[src/rtl/key_pkg.sv]
// key_pkg: shared key-bank constants, key index names and one-hot encoder
package key_pkg;
  localparam int KEY_W  = 8;
  localparam int CODE_W = 3;
  localparam logic [CODE_W-1:0] KEY_0 = 3'd0;
  localparam logic [CODE_W-1:0] KEY_1 = 3'd1;
  localparam logic [CODE_W-1:0] KEY_2 = 3'd2;
  localparam logic [CODE_W-1:0] KEY_3 = 3'd3;
  localparam logic [CODE_W-1:0] KEY_4 = 3'd4;
  localparam logic [CODE_W-1:0] KEY_5 = 3'd5;
  localparam logic [CODE_W-1:0] KEY_6 = 3'd6;
  localparam logic [CODE_W-1:0] KEY_7 = 3'd7;
  typedef struct packed {
    logic              valid;
    logic [CODE_W-1:0] code;
  } key_hit_t;
  // valid only when exactly one bit is set; code is that bit's index
  function automatic key_hit_t onehot_to_code(input logic [KEY_W-1:0] k);
    key_hit_t r;
    r.valid = (k != '0) && ((k & (k - KEY_W'(1))) == '0);
    r.code  = '0;
    for (int i = 0; i < KEY_W; i++)
      if (k[i]) r.code = CODE_W'(i);
    return r;
  endfunction
endpackage

[src/rtl/key_press_detect.sv]
// key_press_detect: one-hot hit decode plus edge stage giving one push per press
module key_press_detect #(
  parameter int KEY_W  = 8,
  parameter int CODE_W = 3
) (
  input  logic              clk,
  input  logic              rst,
  input  logic [KEY_W-1:0]  key,
  output logic              push,
  output logic [CODE_W-1:0] code_q
);
  import key_pkg::*;
  key_hit_t          h;
  logic              hit_d, hit_q, hit_dly_d, hit_dly_q;
  logic [CODE_W-1:0] code_d;
  assign h    = onehot_to_code(key);
  assign push = hit_q & ~hit_dly_q;
  // next state of the hit pipeline; a key-to-key change keeps hit high so no new push
  always_comb begin
    hit_d     = h.valid;
    code_d    = h.code;
    hit_dly_d = hit_q;
  end
  // hit pipeline registers; hit_dly clears on reset so a held key re-fires once
  always_ff @(posedge clk or negedge rst) begin
    if (!rst) begin
      hit_q     <= 1'b0;
      hit_dly_q <= 1'b0;
      code_q    <= '0;
    end else begin
      hit_q     <= hit_d;
      hit_dly_q <= hit_dly_d;
      code_q    <= code_d;
    end
  end
endmodule

[src/rtl/key_event_fifo.sv]
// key_event_fifo: queues encoded key presses for a valid/ready consumer
module key_event_fifo #(
  parameter int KEY_W  = 8,
  parameter int CODE_W = 3,
  parameter int DEPTH  = 4
) (
  input  logic              clk,
  input  logic              rst,
  input  logic [KEY_W-1:0]  key,
  input  logic              evt_ready,
  input  logic              clr_ovf,
  output logic              evt_valid,
  output logic [CODE_W-1:0] evt_code,
  output logic [CODE_W-1:0] count,
  output logic              overflow
);
  import key_pkg::*;
  localparam int PW = $clog2(DEPTH);
  logic              push, pop, full, wr_en, drop;
  logic [CODE_W-1:0] code_q;
  logic [CODE_W-1:0] mem_q [DEPTH];
  logic [PW-1:0]     wr_ptr_d, wr_ptr_q, rd_ptr_d, rd_ptr_q;
  logic [CODE_W-1:0] count_d, count_q;
  logic              valid_d, valid_q, ovf_d, ovf_q;
  key_press_detect #(.KEY_W(KEY_W), .CODE_W(CODE_W)) u_det (
    .clk    (clk),
    .rst    (rst),
    .key    (key),
    .push   (push),
    .code_q (code_q)
  );
  assign evt_valid = valid_q;
  assign evt_code  = valid_q ? mem_q[rd_ptr_q] : '0;
  assign count     = count_q;
  assign overflow  = ovf_q;
  // a push into a full FIFO survives only if a pop frees the slot that same cycle
  always_comb begin
    pop      = valid_q & evt_ready;
    full     = count_q == CODE_W'(DEPTH);
    wr_en    = push & (~full | pop);
    drop     = push & full & ~pop;
    wr_ptr_d = wr_en ? wr_ptr_q + PW'(1) : wr_ptr_q;
    rd_ptr_d = pop ? rd_ptr_q + PW'(1) : rd_ptr_q;
    count_d  = count_q + CODE_W'(wr_en) - CODE_W'(pop);
    valid_d  = count_d != '0;
    ovf_d    = drop | (ovf_q & ~clr_ovf);
  end
  // pointer, occupancy and flag registers
  always_ff @(posedge clk or negedge rst) begin
    if (!rst) begin
      wr_ptr_q <= '0;
      rd_ptr_q <= '0;
      count_q  <= '0;
      valid_q  <= 1'b0;
      ovf_q    <= 1'b0;
    end else begin
      wr_ptr_q <= wr_ptr_d;
      rd_ptr_q <= rd_ptr_d;
      count_q  <= count_d;
      valid_q  <= valid_d;
      ovf_q    <= ovf_d;
    end
  end
  // entry storage; contents after reset are irrelevant since count gates visibility
  always_ff @(posedge clk) begin
    if (wr_en) mem_q[wr_ptr_q] <= code_q;
  end
endmodule

[config.mk]
export PLATFORM = ihp-sg13g2
export DESIGN_NAME = key_event_fifo
export DESIGN_NICKNAME = d
export VERILOG_FILES = /design/src/rtl/key_pkg.sv /design/src/rtl/key_press_detect.sv /design/src/rtl/key_event_fifo.sv
export SDC_FILE = /design/constraint.sdc
export NUM_CORES = 1
export LEC_CHECK = 0
export BUFFER_PORTS_ARGS = -buffer_cell sg13g2_buf_1
export CAP_MARGIN = 5
export CORE_MARGIN = 20
export CORE_UTILIZATION = 45
export CTS_BUF_LIST = sg13g2_buf_4
export CTS_CLUSTER_DIAMETER = 80
export CTS_CLUSTER_SIZE = 7
export DETAILED_ROUTE_END_ITERATION = 8
export PLACE_DENSITY = 0.68
export SLEW_MARGIN = 20
export SYNTH_ARGS = -nofsm -noshare
export SYNTH_HDL_FRONTEND = slang
export SYNTH_SLANG_ARGS = --single-unit
[constraint.sdc]
create_clock -name clk -period 1.3 [get_ports clk]
set_input_delay 0.065 -clock clk [delete_from_list [all_inputs] [get_ports clk]]
set_output_delay 0.065 -clock clk [all_outputs]
set_load 0.01 [all_outputs]
==> reports/summary.log, run 1 <==
qor: route.detailroute.via_count 872
qor: sta.maxSlewViolCount 0
qor: sta.setup_viol_count_final 0
qor: route.metal2Wirelength 1800 um
qor: power_and_ir_drop.clock_power_share 13.2%
qor: floorplan.floorplan.rows 18
qor: synth.synth-seq-cells 26
qor: sta.final_critical_path_setup_slack 0.170 ns
qor: clock_tree.max-clock-path-buffers 2
qor: sta.clock.fmax 885 MHz
qor: hold_path.timing.hold.worst.class input pin to register
qor: floorplan.ios 20
qor: route.wirelength 3350 um
qor: synth.postSynthCellCount 110
qor: synth.ys_types 25
qor: worst_setup_path.reg2reg_slack 0.17 ns
qor: sta.grt_setup_unrepaired no
qor: hold_path.hold_depth 3
qor: finish.register_area 1270 um^2
qor: floorplan.floorplan.initialDensity 47.4%
qor: worst_setup_path.crit_end_category register
qor: route.metal3RoutedLength 1490 um
qor: worst_setup_path.crit_arrival 1.21 ns
qor: power_and_ir_drop.p_int 1.88 mW
qor: clock_tree.cts.root.buffer_cell sg13g2_buf_4
qor: clock_tree.post-cts-setup-buffers 0
qor: worst_setup_path.reg2reg_depth 3
qor: worst_setup_path.path_max_fanout 7
qor: job.drv.max_cap_violation_count 0
qor: sta.fin_skew 0.00392 ns
qor: power_and_ir_drop.powerDensity 928 nW/um^2
qor: worst_setup_path.reg2reg_to mem_q[1][1]
qor: worst_setup_path.critPathLaunch u_det.hit_dly_d
qor: power_and_ir_drop.total_leakage_power 154 nW
qor: global_route.grt_antenna_before_repair 0
qor: route.detail-route-antenna-nets 0
qor: sta.drv_fanout 0
qor: placed_design.dpl_worst_slack 0.185 ns
qor: sta.max_slew.worst_pin.slew 0.338 ns
qor: worst_setup_path.crit_path_end mem_q[1][1]
qor: finish.final_core_utilization 53.5%
qor: power_and_ir_drop.power_frac_seq 65.1%
qor: finish.syn_to_final_growth 12.8%
qor: outcome.run_status finished, final reports clean
qor: clock_tree.cts_max_level 2
qor: finish.n_antenna_cell 0
qor: sta.min_period 1.13 ns
qor: route.drtPass1Iterations 4
qor: global_route.overflow 0
qor: global_route.grt_first_pass_wirelength 5550 um
qor: global_route.pin_count_of_the_biggest_net_entering_global_routing 9
qor: floorplan.die-height 111 um
qor: sta.timing.setup.tns 0 ns
qor: route.metal4RoutedLength 63 um
qor: clock_tree.resized_cells_post_cts 0
qor: worst_setup_path.worstPathRequired 1.38 ns
qor: placed_design.place.port_buffers 19
qor: clock_tree.tritoncts_num_sinks 26
qor: finish.final_nets 160
qor: sta.slew_headroom 86.5%
qor: synth.count_of_yosys_warnings_during_synthesis 1
qor: power_and_ir_drop.vdd.ir_drop.worst 4.80 mV
qor: sta.final_hold_viol_count 0
qor: power_and_ir_drop.switching_power 521 uW
qor: finish.layout-drive-gt1-share 4.05%
qor: finish.multi_input_area 951 um^2
qor: floorplan.die-area 12,400 um^2
qor: placed_design.place_congestion 0.515
qor: placed_design.dp.final_hpwl 2700 um
qor: route.vias_per_cell 5.89
qor: route.drt_first_iter_violations 43
qor: sta.timing.final.crit_share 86.9%
qor: floorplan.fp.coreArea 4830 um^2
qor: floorplan.n_tap_cell 0
qor: power_and_ir_drop.share_comb_of_total_power 21.7%
qor: clock_tree.cts_inserted_buffers 5
qor: route.wl_per_cell 22.6 um
qor: finish.fill_cells 257
qor: synth.netlist_area 2290 um^2
qor: clock_tree.clkTransAtPathRegs 0.05 ns
qor: clock_tree.cts-hold-fix-buffers 0
qor: power_and_ir_drop.switch_share 21.7%
qor: global_route.grt_pass1_vias 913
qor: global_route.grtUsageTotal 4.22%
qor: route.drcViolationCount 0
qor: worst_setup_path.setup.worst_path.class register to register
qor: worst_setup_path.worstReg2RegStart u_det.hit_dly_d
qor: sta.worst_slack_on_hold_paths 0.0581 ns
qor: floorplan.dieWidth 111 um
qor: clock_tree.clk-insertion-delay-late 0.20 ns
qor: clock_tree.tritoncts built
qor: synth.synth.yosys.seq_area_share 55.6%
qor: synth.synth_area_per_cell 20.8 um^2
qor: worst_setup_path.worst_setup_path_start_kind register
## worst max-delay path, stage by stage, from the launching register on
cell	delay, ns
sg13g2_dfrbpq_1	0.20
sg13g2_nor2b_1	0.24
sg13g2_nand4_1	0.37
sg13g2_mux2_1	0.20
## registers in the layout, indices dropped and copies added (netlist names)
register,count
wr_ptr_q,2
u_det.code_q,3
overflow,1
count,3
u_det.hit_dly_d,1
mem_q,12
u_det.hit_dly_q,1
rd_ptr_q,2
evt_valid,1
## area by class of cell
class                      instances  share of cell area (%)
sequential                        26                    49.3
tie                               12                    3.37
timing repair buffer              23                    6.46
multi-input combinational         76                    36.8
inverter                           4                   0.843
clock buffer                       5                    2.81
clock inverter                     2                   0.421
## cell families after synthesis
kind of cell / after synthesis / share of synthesized area, %
buffers and inverters: 7 / 2.54
DFF: 26 / 55.6
muxes: 16 / 15.3
and+or+nand+nor: 37 / 14.7
other: 1 / 0.317
xor gates and xnor gates: 8 / 5.07
AOI/OAI and AO/OA: 15 / 6.49
## stage by stage
step / cell area [um^2] / std cells / power (mW)
after floorplan: 2370 / 121 / 1.95
after global placement: 2500 / 141 / 2.09
after detailed placement: 2500 / 141 / 2.11
after CTS: 2580 / 148 / 2.42
after global routing: 2580 / 148 / 2.52
final: 2580 / 148 / 2.40
## power groups by stage
stage	combinational (mW)	sequential (mW)	clock, mW
after floorplan	0.405	1.54	0
after global placement	0.516	1.57	0
after detailed placement	0.527	1.58	0
after CTS	0.530	1.57	0.324
after global routing	0.583	1.59	0.351
final	0.521	1.56	0.316
## routing by layer
metal   up-vias  share of wire, %  GRT usage (%)
Metal4        0               1.9              0
Metal3       18                44           6.63
Metal1      476                 -              -
Metal5        -                 0              0
Metal2      378                54           10.8
## cell usage in the layout (no fill, tap or decap), drive strengths merged
| master | n |
|---|---|
| o21ai | 6 |
| nand3 | 3 |
| buf | 28 |
| and2 | 7 |
| nor3 | 3 |
| xnor2 | 7 |
| tiehi | 12 |
| a22oi | 2 |
| a21o | 1 |
| nor2b | 2 |
| nand2b | 4 |
| inv | 6 |
| nor4 | 1 |
| nand3b | 2 |
| nand4 | 4 |
| a221oi | 1 |
| mux4 | 3 |
| mux2 | 13 |
| nor2 | 7 |
| nand2 | 4 |
| xor2 | 1 |
| dfrbpq | 26 |
| a21oi | 5 |
## cell usage after synthesis, drive strengths merged
cell	instances	area, um^2
dfrbpq	26	1270
xnor2	7	102
a22oi	2	21.7
o21ai	6	54.4
mux4	3	114
xor2	1	14.5
nor3	3	27.2
nand2b	4	36.3
nand2	4	32.7
nor4	1	10.9
nand3b	2	25.4
nor2b	2	18.1
a21oi	5	45.4
nand4	4	43.5
a21o	1	12.7
nor2	7	50.8
tiehi	1	7.26
mux2	13	236
buf	3	36.3
nand3	3	27.2
a221oi	1	14.5
inv	4	21.8
and2	7	63.5
## worst min path at each step
stage               startpoint         endpoint  slack, ns
2_1_floorplan           key[4]  u_det.hit_dly_d       0.15
3_3_place_gp   u_det.hit_dly_d  u_det.hit_dly_q       0.21
3_5_place_dp   u_det.hit_dly_d  u_det.hit_dly_q       0.21
4_1_cts                 key[7]  u_det.code_q[0]       0.05
5_1_grt                 key[7]  u_det.code_q[0]       0.05
6_report                key[7]  u_det.code_q[0]       0.06
(Power assumes the default switching activity.)
==> inputs of run 2 (changes only) <==
--- a/config.mk
+++ b/config.mk
@@ -7,13 +7,15 @@
 export LEC_CHECK = 0
 export BUFFER_PORTS_ARGS = -buffer_cell sg13g2_buf_1
 export CAP_MARGIN = 5
+export CELL_PAD_IN_SITES_DETAIL_PLACEMENT = 1
+export CELL_PAD_IN_SITES_GLOBAL_PLACEMENT = 2
 export CORE_MARGIN = 20
-export CORE_UTILIZATION = 45
+export CORE_UTILIZATION = 41
 export CTS_BUF_LIST = sg13g2_buf_4
 export CTS_CLUSTER_DIAMETER = 80
 export CTS_CLUSTER_SIZE = 7
 export DETAILED_ROUTE_END_ITERATION = 8
-export PLACE_DENSITY = 0.68
+export PLACE_DENSITY = 0.84
 export SLEW_MARGIN = 20
 export SYNTH_ARGS = -nofsm -noshare
 export SYNTH_HDL_FRONTEND = slang
==> constraint.sdc (replaced) <==
create_clock -name clk -period 1.1 [get_ports clk]
set_input_delay 0.055 -clock clk [delete_from_list [all_inputs] [get_ports clk]]
set_output_delay 0.055 -clock clk [all_outputs]
set_load 0.01 [all_outputs]
==> reports/summary.log, run 2 (synthesis gave the netlist of run 1 again) <==
qor: route.detail-route-antenna-nets 0 [unchanged]
qor: placed_design.placed_cell_area 2530 um^2 [was 2500 um^2]
qor: sta.grt_setup_unrepaired no [unchanged]
qor: sta.timing.setup.tns 0 ns [unchanged]
qor: worst_setup_path.worstReg2RegStart u_det.hit_dly_d [unchanged]
qor: global_route.grt_pass1_vias 949 [was 913]
qor: sta.setup_viol_count_final 0 [unchanged]
qor: floorplan.dieWidth 115 um [was 111 um]
qor: route.drcViolationCount 0 [unchanged]
qor: sta.fin_skew 0.00249 ns [was 0.00392 ns]
qor: global_route.pin_count_of_the_biggest_net_entering_global_routing 9 [unchanged]
qor: global_route.global_route.usage.metal4 0% [unchanged]
qor: finish.layout-drive-gt1-share 5.23% [was 4.05%]
qor: power_and_ir_drop.switch_share 22.4% [was 21.7%]
qor: power_and_ir_drop.share_comb_of_total_power 23.5% [was 21.7%]
qor: worst_setup_path.crit_arrival 0.94 ns [was 1.21 ns]
qor: global_route.overflow 0 [unchanged]
qor: floorplan.die-height 115 um [was 111 um]
qor: worst_setup_path.crit_end_category output pin [was register]
qor: power_and_ir_drop.switching_power 647 uW [was 521 uW]
qor: clock_tree.tritoncts built [unchanged]
qor: clock_tree.cts.root.buffer_cell sg13g2_buf_4 [unchanged]
qor: finish.largest_register_ff_count 12 [unchanged]
qor: clock_tree.cts_inserted_buffers 5 [unchanged]
qor: finish.post-route-cell-area 2630 um^2 [was 2580 um^2]
qor: sta.drv_fanout 0 [unchanged]
qor: placed_design.place_congestion 0.492 [was 0.515]
qor: worst_setup_path.critical-path-max-stage-delay 0.31 ns [was 0.37 ns]
qor: route.wl_per_cell 25.5 um [was 22.6 um]
qor: hold_path.hold_crit_start key[6] [was key[7]]
qor: power_and_ir_drop.clock_power_share 12.7% [was 13.2%]
qor: clock_tree.clkTransAtPathRegs 0.05 ns [about the same]
qor: hold_path.timing.hold.worst.class input pin to register [unchanged]
qor: route.wirelength 3900 um [was 3350 um]
qor: global_route.gr-usage-metal3 6.79% [was 6.63%]
qor: worst_setup_path.reg2reg_to count[1] [was mem_q[1][1]]
qor: sta.clock.fmax 1000 MHz
qor: worst_setup_path.reg2reg_slack 0.11 ns [was 0.17 ns]
qor: hold_path.hold_depth 2 [was 3]
qor: hold_path.hold_end u_det.code_q[0] [unchanged]
qor: sta.slew_headroom 87.3% [was 86.5%]
qor: worst_setup_path.reg2reg_depth 5 [was 3]
qor: clock_tree.cts_max_level 2 [unchanged]
qor: finish.syn_to_final_growth 14.9% [was 12.8%]
qor: clock_tree.max-clock-path-buffers 2 [unchanged]
qor: clock_tree.clk-insertion-delay-late 0.19 ns [was 0.20 ns]
qor: floorplan.ios 20 [unchanged]
qor: global_route.grt_first_pass_wirelength 6130 um [was 5550 um]
qor: power_and_ir_drop.vdd.ir_drop.worst 6.72 mV [was 4.80 mV]
qor: route.drt_first_iter_violations 29 [was 43]
qor: worst_setup_path.critical-path-top-delay-family flip-flops [was simple AND/OR/NAND/NOR gates]
qor: floorplan.n_tap_cell 0 [unchanged]
qor: placed_design.place.port_buffers 19 [unchanged]
qor: route.drtPass1Iterations 4 [unchanged]
qor: worst_setup_path.critical_path_buf_inv_count 1 [was 0]
qor: global_route.grt_antenna_before_repair 0 [unchanged]
qor: global_route.gr-usage-metal2 12.0% [was 10.8%]
qor: power_and_ir_drop.powerDensity 1100 nW/um^2 [was 928 nW/um^2]
qor: route.vias_per_cell 5.75 [was 5.89]
qor: worst_setup_path.path_max_fanout 5 [was 7]
qor: power_and_ir_drop.total_leakage_power 167 nW [was 154 nW]
qor: finish.final_nets 165 [was 160]
qor: floorplan.floorplan.initialDensity 42.9% [was 47.4%]
qor: finish.n_antenna_cell 0 [unchanged]
qor: finish.register_name_with_the_most_flops mem_q [unchanged]
qor: worst_setup_path.worst_setup_path_start_kind register [unchanged]
qor: clock_tree.tritoncts_num_sinks 26 [unchanged]
qor: sta.final_hold_viol_count 0 [unchanged]
qor: global_route.grtUsageTotal 4.53% [was 4.22%]
qor: finish.fill_cells 365 [was 257]
qor: global_route.gr-max-usage-layer Metal2 [unchanged]
qor: worst_setup_path.setup.worst_path.class register to output pin [was register to register]
qor: outcome.run_status finished, final reports clean [unchanged]
qor: placed_design.dp.final_hpwl 3230 um [was 2700 um]
qor: worst_setup_path.critPathSlowestCell sg13g2_dfrbpq_1 [was sg13g2_nand4_1]
qor: finish.most_frequent_standard_cell_in_the_layout_excluding_fill_and_tap_cells sg13g2_buf_1 [was sg13g2_dfrbpq_1]
qor: floorplan.floorplan.rows 19 [was 18]
qor: sta.timing.final.crit_share 90.7%
qor: sta.min_period 0.997 ns
qor: finish.layout_common_cells 27 x sg13g2_buf_1, 26 x sg13g2_dfrbpq_1, 13 x sg13g2_mux2_1 [was 26 x sg13g2_dfrbpq_1, 23 x sg13g2_buf_1, 13 x sg13g2_mux2_1]
qor: power_and_ir_drop.p_int 2.24 mW [was 1.88 mW]
qor: route.detailroute.via_count 879 [was 872]
qor: sta.max_slew.worst_pin.slew 0.319 ns [was 0.338 ns]
qor: sta.maxSlewViolCount 0 [unchanged]
qor: floorplan.fp.coreArea 5340 um^2 [was 4830 um^2]
qor: floorplan.die-area 13,200 um^2 [was 12,400 um^2]
qor: worst_setup_path.timing.critical_path.cells mux4_1, and2_1, buf_1 [was nor2b_1, nand4_1, mux2_1]
qor: worst_setup_path.worstPathRequired 1.04 ns [was 1.38 ns]
qor: job.drv.max_cap_violation_count 0 [unchanged]
qor: power_and_ir_drop.power_frac_seq 63.7% [was 65.1%]
-- run 2: worst max-delay path by stage --
stage / startpoint / end / slack (ns) / cells after the start
4_1_cts: u_det.hit_dly_d / count[1] / 0.07 / 5
6_report: rd_ptr_q[0] / evt_code[0] / 0.10 / 3
3_3_place_gp: u_det.hit_dly_d / count[1] / 0.12 / 5
3_5_place_dp: u_det.hit_dly_d / count[1] / 0.08 / 5
2_1_floorplan: evt_valid / mem_q[3][0] / 0.08 / 5
5_1_grt: evt_valid / mem_q[3][1] / 0.02 / 5
-- run 2: what timing repair did --
action / 4_1_cts / 5_1_grt
setup endpoints to repair: 0 / 4
gates resized for setup: 0 / 1
setup buffers: 0 / 1
hold buffers: 0 / 0
-- run 2: power by group through the flow --
stage | Clock [mW] | Combinational, mW | Sequential (mW)
after floorplan | 0 | 0.478 | 1.82
after CTS | 0.382 | 0.683 | 1.84
after global placement | 0 | 0.653 | 1.85
after global routing | 0.414 | 0.752 | 1.86
after detailed placement | 0 | 0.678 | 1.86
final | 0.368 | 0.679 | 1.84
-- run 2: worst register-to-register path, stage delays in order (launching register included) --
cell	delay (ns)
sg13g2_dfrbpq_1	0.20
sg13g2_nor2b_2	0.16
sg13g2_buf_1	0.16
sg13g2_and2_1	0.15
sg13g2_a21oi_1	0.09
sg13g2_xnor2_1	0.11
-- run 2: final cells by class --
cell class / instances / area [um^2] / area share [%]
Sequential cell: 26 / 1270 / 48.4
Multi-Input combinational cell: 76 / 954 / 36.3
Clock inverter: 2 / 10.9 / 0.414
Timing Repair Buffer: 28 / 210 / 8.00
Tie cell: 12 / 87.1 / 3.31
Clock buffer: 5 / 72.6 / 2.76
Inverter: 4 / 21.8 / 0.828
-- run 2: through the flow --
stage                     power (mW)  instances  hold slack [ns]  setup slack (ns)  util (%)
after floorplan                 2.30        121            0.136            0.0805         -
after global placement          2.50        145            0.203             0.122      47.3
after detailed placement        2.54        145            0.207            0.0823      47.3
after CTS                       2.91        152           0.0430            0.0686      48.9
after global routing            3.03        153           0.0417            0.0223      49.2
final                           2.88        153           0.0483             0.103      49.2
-- run 2: layer usage --
| layer | routed length (um) | vias to the layer above |
|---|---|---|
| Metal1 | - | 489 |
| Metal2 | 2380 | 390 |
| Metal3 | 1520 | 0 |
| Metal4 | 0 | 0 |
| Metal5 | 0 | - |
==> inputs of run 3 (changes only) <==
--- a/config.mk
+++ b/config.mk
@@ -16,6 +16,7 @@
 export CTS_CLUSTER_SIZE = 7
 export DETAILED_ROUTE_END_ITERATION = 8
 export PLACE_DENSITY = 0.84
+export SKIP_LAST_GASP = 1
 export SLEW_MARGIN = 20
 export SYNTH_ARGS = -nofsm -noshare
 export SYNTH_HDL_FRONTEND = slang
==> constraint.sdc (replaced) <==
create_clock -name clk -period 1.1 [get_ports clk]
set_input_delay 0.22 -clock clk [delete_from_list [all_inputs] [get_ports clk]]
set_output_delay 0.22 -clock clk [all_outputs]
set_load 0.01 [all_outputs]
==> reports/summary.log, run 3 (synthesis gave the netlist of run 1 again) <==
qor: sta.fin_skew 0.00288 ns [was 0.00249 ns]
qor: sta.max_slew.worst_pin.slew 0.247 ns [was 0.319 ns]
qor: finish.post-route-cell-area 2670 um^2 [was 2630 um^2]
qor: power_and_ir_drop.vdd.ir_drop.worst 4.49 mV [was 6.72 mV]
qor: sta.timing.setup.tns 0 ns [unchanged]
qor: job.drv.max_cap_violation_count 0 [unchanged]
qor: finish.layoutNonFillerInstCount 156 [was 153]
qor: worst_setup_path.worstPathRequired 0.88 ns [was 1.04 ns]
qor: placed_design.dpl.cell_count 148 [was 145]
qor: route.drtPass1Iterations 4 [unchanged]
qor: clock_tree.cts_inserted_buffers 5 [unchanged]
qor: clock_tree.tritoncts built [unchanged]
qor: clock_tree.clk-insertion-delay-late 0.20 ns [was 0.19 ns]
qor: route.drcViolationCount 0 [unchanged]
qor: power_and_ir_drop.report.power.total 2.89 mW [was 2.88 mW]
qor: sta.min_period 1.06 ns [was 0.997 ns]
qor: global_route.grt_antenna_before_repair 0 [unchanged]
qor: hold_path.hold_depth 2 [unchanged]
qor: worst_setup_path.reg2reg_slack 0.10 ns [was 0.11 ns]
qor: route.metal2Wirelength 2020 um [was 2380 um]
qor: route.detailroute.via_count 893 [was 879]
qor: finish.fill_cells 368 [was 365]
qor: route.wirelength 3560 um [was 3900 um]
qor: sta.maxSlewViolCount 0 [unchanged]
qor: route.drt_first_iter_violations 39 [was 29]
qor: power_and_ir_drop.powerDensity 1080 nW/um^2 [was 1100 nW/um^2]
qor: worst_setup_path.crit_end_category output pin [unchanged]
qor: route.wl_per_cell 22.8 um [was 25.5 um]
qor: global_route.grt_first_pass_wirelength 5980 um [was 6130 um]
qor: hold_path.hold_end u_det.code_q[0] [unchanged]
qor: sta.timing.final.crit_share 96.6% [was 90.7%]
qor: floorplan.floorplan.rows 19 [unchanged]
qor: clock_tree.max-clock-path-buffers 2 [unchanged]
qor: global_route.overflow 0 [unchanged]
qor: sta.drv_fanout 0 [unchanged]
qor: floorplan.floorplan.initialDensity 42.9% [unchanged]
qor: placed_design.dp.final_hpwl 2800 um [was 3230 um]
qor: route.detail-route-antenna-nets 0 [unchanged]
qor: placed_design.place_congestion 0.499 [was 0.492]
qor: placed_design.place.port_buffers 19 [unchanged]
qor: finish.register_name_with_the_most_flops mem_q [unchanged]
qor: clock_tree.cts_max_level 2 [unchanged]
qor: floorplan.die-area 13,200 um^2 [unchanged]
qor: sta.final_hold_viol_count 0 [unchanged]
qor: placed_design.placed_cell_area 2570 um^2 [was 2530 um^2]
qor: hold_path.hold_crit_start key[6] [unchanged]
qor: floorplan.fp.coreArea 5340 um^2 [unchanged]
qor: worst_setup_path.reg2reg_to mem_q[3][0] [was count[1]]
qor: worst_setup_path.setup.worst_path.class register to output pin [unchanged]
qor: sta.setup_viol_count_final 0 [unchanged]
qor: floorplan.ios 20 [unchanged]
qor: route.metal4RoutedLength 7 um [was 0 um]
qor: route.dr.max_layer_used Metal4 [was Metal3]
qor: clock_tree.cts.root.buffer_cell sg13g2_buf_4 [unchanged]
qor: hold_path.timing.hold.worst.class input pin to register [unchanged]
qor: floorplan.n_tap_cell 0 [unchanged]
qor: sta.clock.fmax 941 MHz [was 1000 MHz]
qor: finish.largest_register_ff_count 12 [unchanged]
qor: route.metal3RoutedLength 1530 um [was 1520 um]
qor: outcome.run_status finished, final reports clean [unchanged]
qor: clock_tree.tritoncts_num_sinks 26 [unchanged]
qor: floorplan.dieWidth 115 um [unchanged]
qor: worst_setup_path.reg2reg_depth 5 [unchanged]
qor: clock_tree.clkTransAtPathRegs 0.05 ns [about the same]
qor: worst_setup_path.worst_setup_path_start_kind register [unchanged]
qor: finish.final_core_utilization 50.1% [was 49.2%]
qor: worst_setup_path.crit_arrival 0.84 ns [was 0.94 ns]
qor: finish.most_frequent_standard_cell_in_the_layout_excluding_fill_and_tap_cells sg13g2_dfrbpq_1 [was sg13g2_buf_1]
qor: global_route.grtUsageTotal 4.31% [was 4.53%]
qor: floorplan.die-height 115 um [unchanged]
qor: finish.layout-drive-gt1-share 9.62% [was 5.23%]
qor: worst_setup_path.path_max_fanout 4 [was 5]
qor: global_route.pin_count_of_the_biggest_net_entering_global_routing 9 [unchanged]
qor: worst_setup_path.worstReg2RegStart count[0] [was u_det.hit_dly_d]
qor: finish.syn_to_final_growth 16.8% [was 14.9%]
qor: power_and_ir_drop.total_leakage_power 164 nW [was 167 nW]
qor: finish.final_nets 168 [was 165]
qor: route.vias_per_cell 5.72 [was 5.75]
qor: finish.layout_common_cells 25 x sg13g2_dfrbpq_1, 24 x sg13g2_buf_1, 13 x sg13g2_mux2_1 [was 27 x sg13g2_buf_1, 26 x sg13g2_dfrbpq_1, 13 x sg13g2_mux2_1]
qor: sta.slew_headroom 90.2% [was 87.3%]
qor: global_route.grt_pass1_vias 1,007 [was 949]
qor: finish.n_antenna_cell 0 [unchanged]
qor: sta.grt_setup_unrepaired yes [was no]
run 3: cell types whose count changed in the layout (fill, tap and decap cells not counted):
cell             delta
sg13g2_buf_8        +1
sg13g2_buf_1        -3
sg13g2_buf_4        -1
sg13g2_dfrbpq_2     +1
sg13g2_dfrbpq_1     -1
sg13g2_buf_2        +6
run 3: timing repair:
action	4_1_cts	5_1_grt
hold buffers	0	0
gates resized for setup	1	4
endpoints found under the hold margin	0	0
setup buffers	1	0
setup endpoints to repair	3	6
run 3: worst max-delay path, cell delays in order (launching register included):
cell and delay, ns:
sg13g2_dfrbpq_2 0.25, sg13g2_mux4_1 0.24, sg13g2_and2_1 0.08, sg13g2_buf_2 0.08
run 3: final cells by class:
cell class	count	area, um^2	area share [%]
clock buffer	5	72.6	2.71
sequential	26	1280	47.7
timing repair buffer	31	252	9.43
tie	12	87.1	3.26
clock inverter	2	10.9	0.407
inverter	4	21.8	0.814
multi-input combinational	76	954	35.7
run 3: metrics by stage:
step | setup WS (ns) | hold WS (ns)
2_1_floorplan | 0.0805 | 0.201
3_3_place_gp | -0.00867 | 0.210
3_5_place_dp | -0.0719 | 0.214
4_1_cts | 0.0142 | 0.208
5_1_grt | -0.0185 | 0.216
6_report | 0.0371 | 0.206
run 3: how the worst max path moves through the flow:
stage                start               to  slack (ns)  depth (start not counted)
2_1_floorplan    evt_valid      mem_q[3][0]        0.08                          5
6_report       rd_ptr_q[0]      evt_code[1]        0.04                          3
5_1_grt        rd_ptr_q[0]      evt_code[2]       -0.02                          3
4_1_cts        rd_ptr_q[0]      evt_code[0]        0.01                          3
3_5_place_dp        key[2]  u_det.hit_dly_d       -0.07                          5
3_3_place_gp        key[2]  u_det.hit_dly_d      -0.009                          5
run 3: routing by layer:
metal / track usage (%) / vias up
Metal3: 6.54 / 4
Metal1: - / 490
Metal2: 11.3 / 399
Metal4: 0 / 0
Metal5: 0 / -
run 3: power by group:
group	switching (mW)	internal (mW)	total (mW)
Sequential	0.153	1.67	1.82
Combinational	0.278	0.412	0.690
Clock	0.207	0.174	0.381
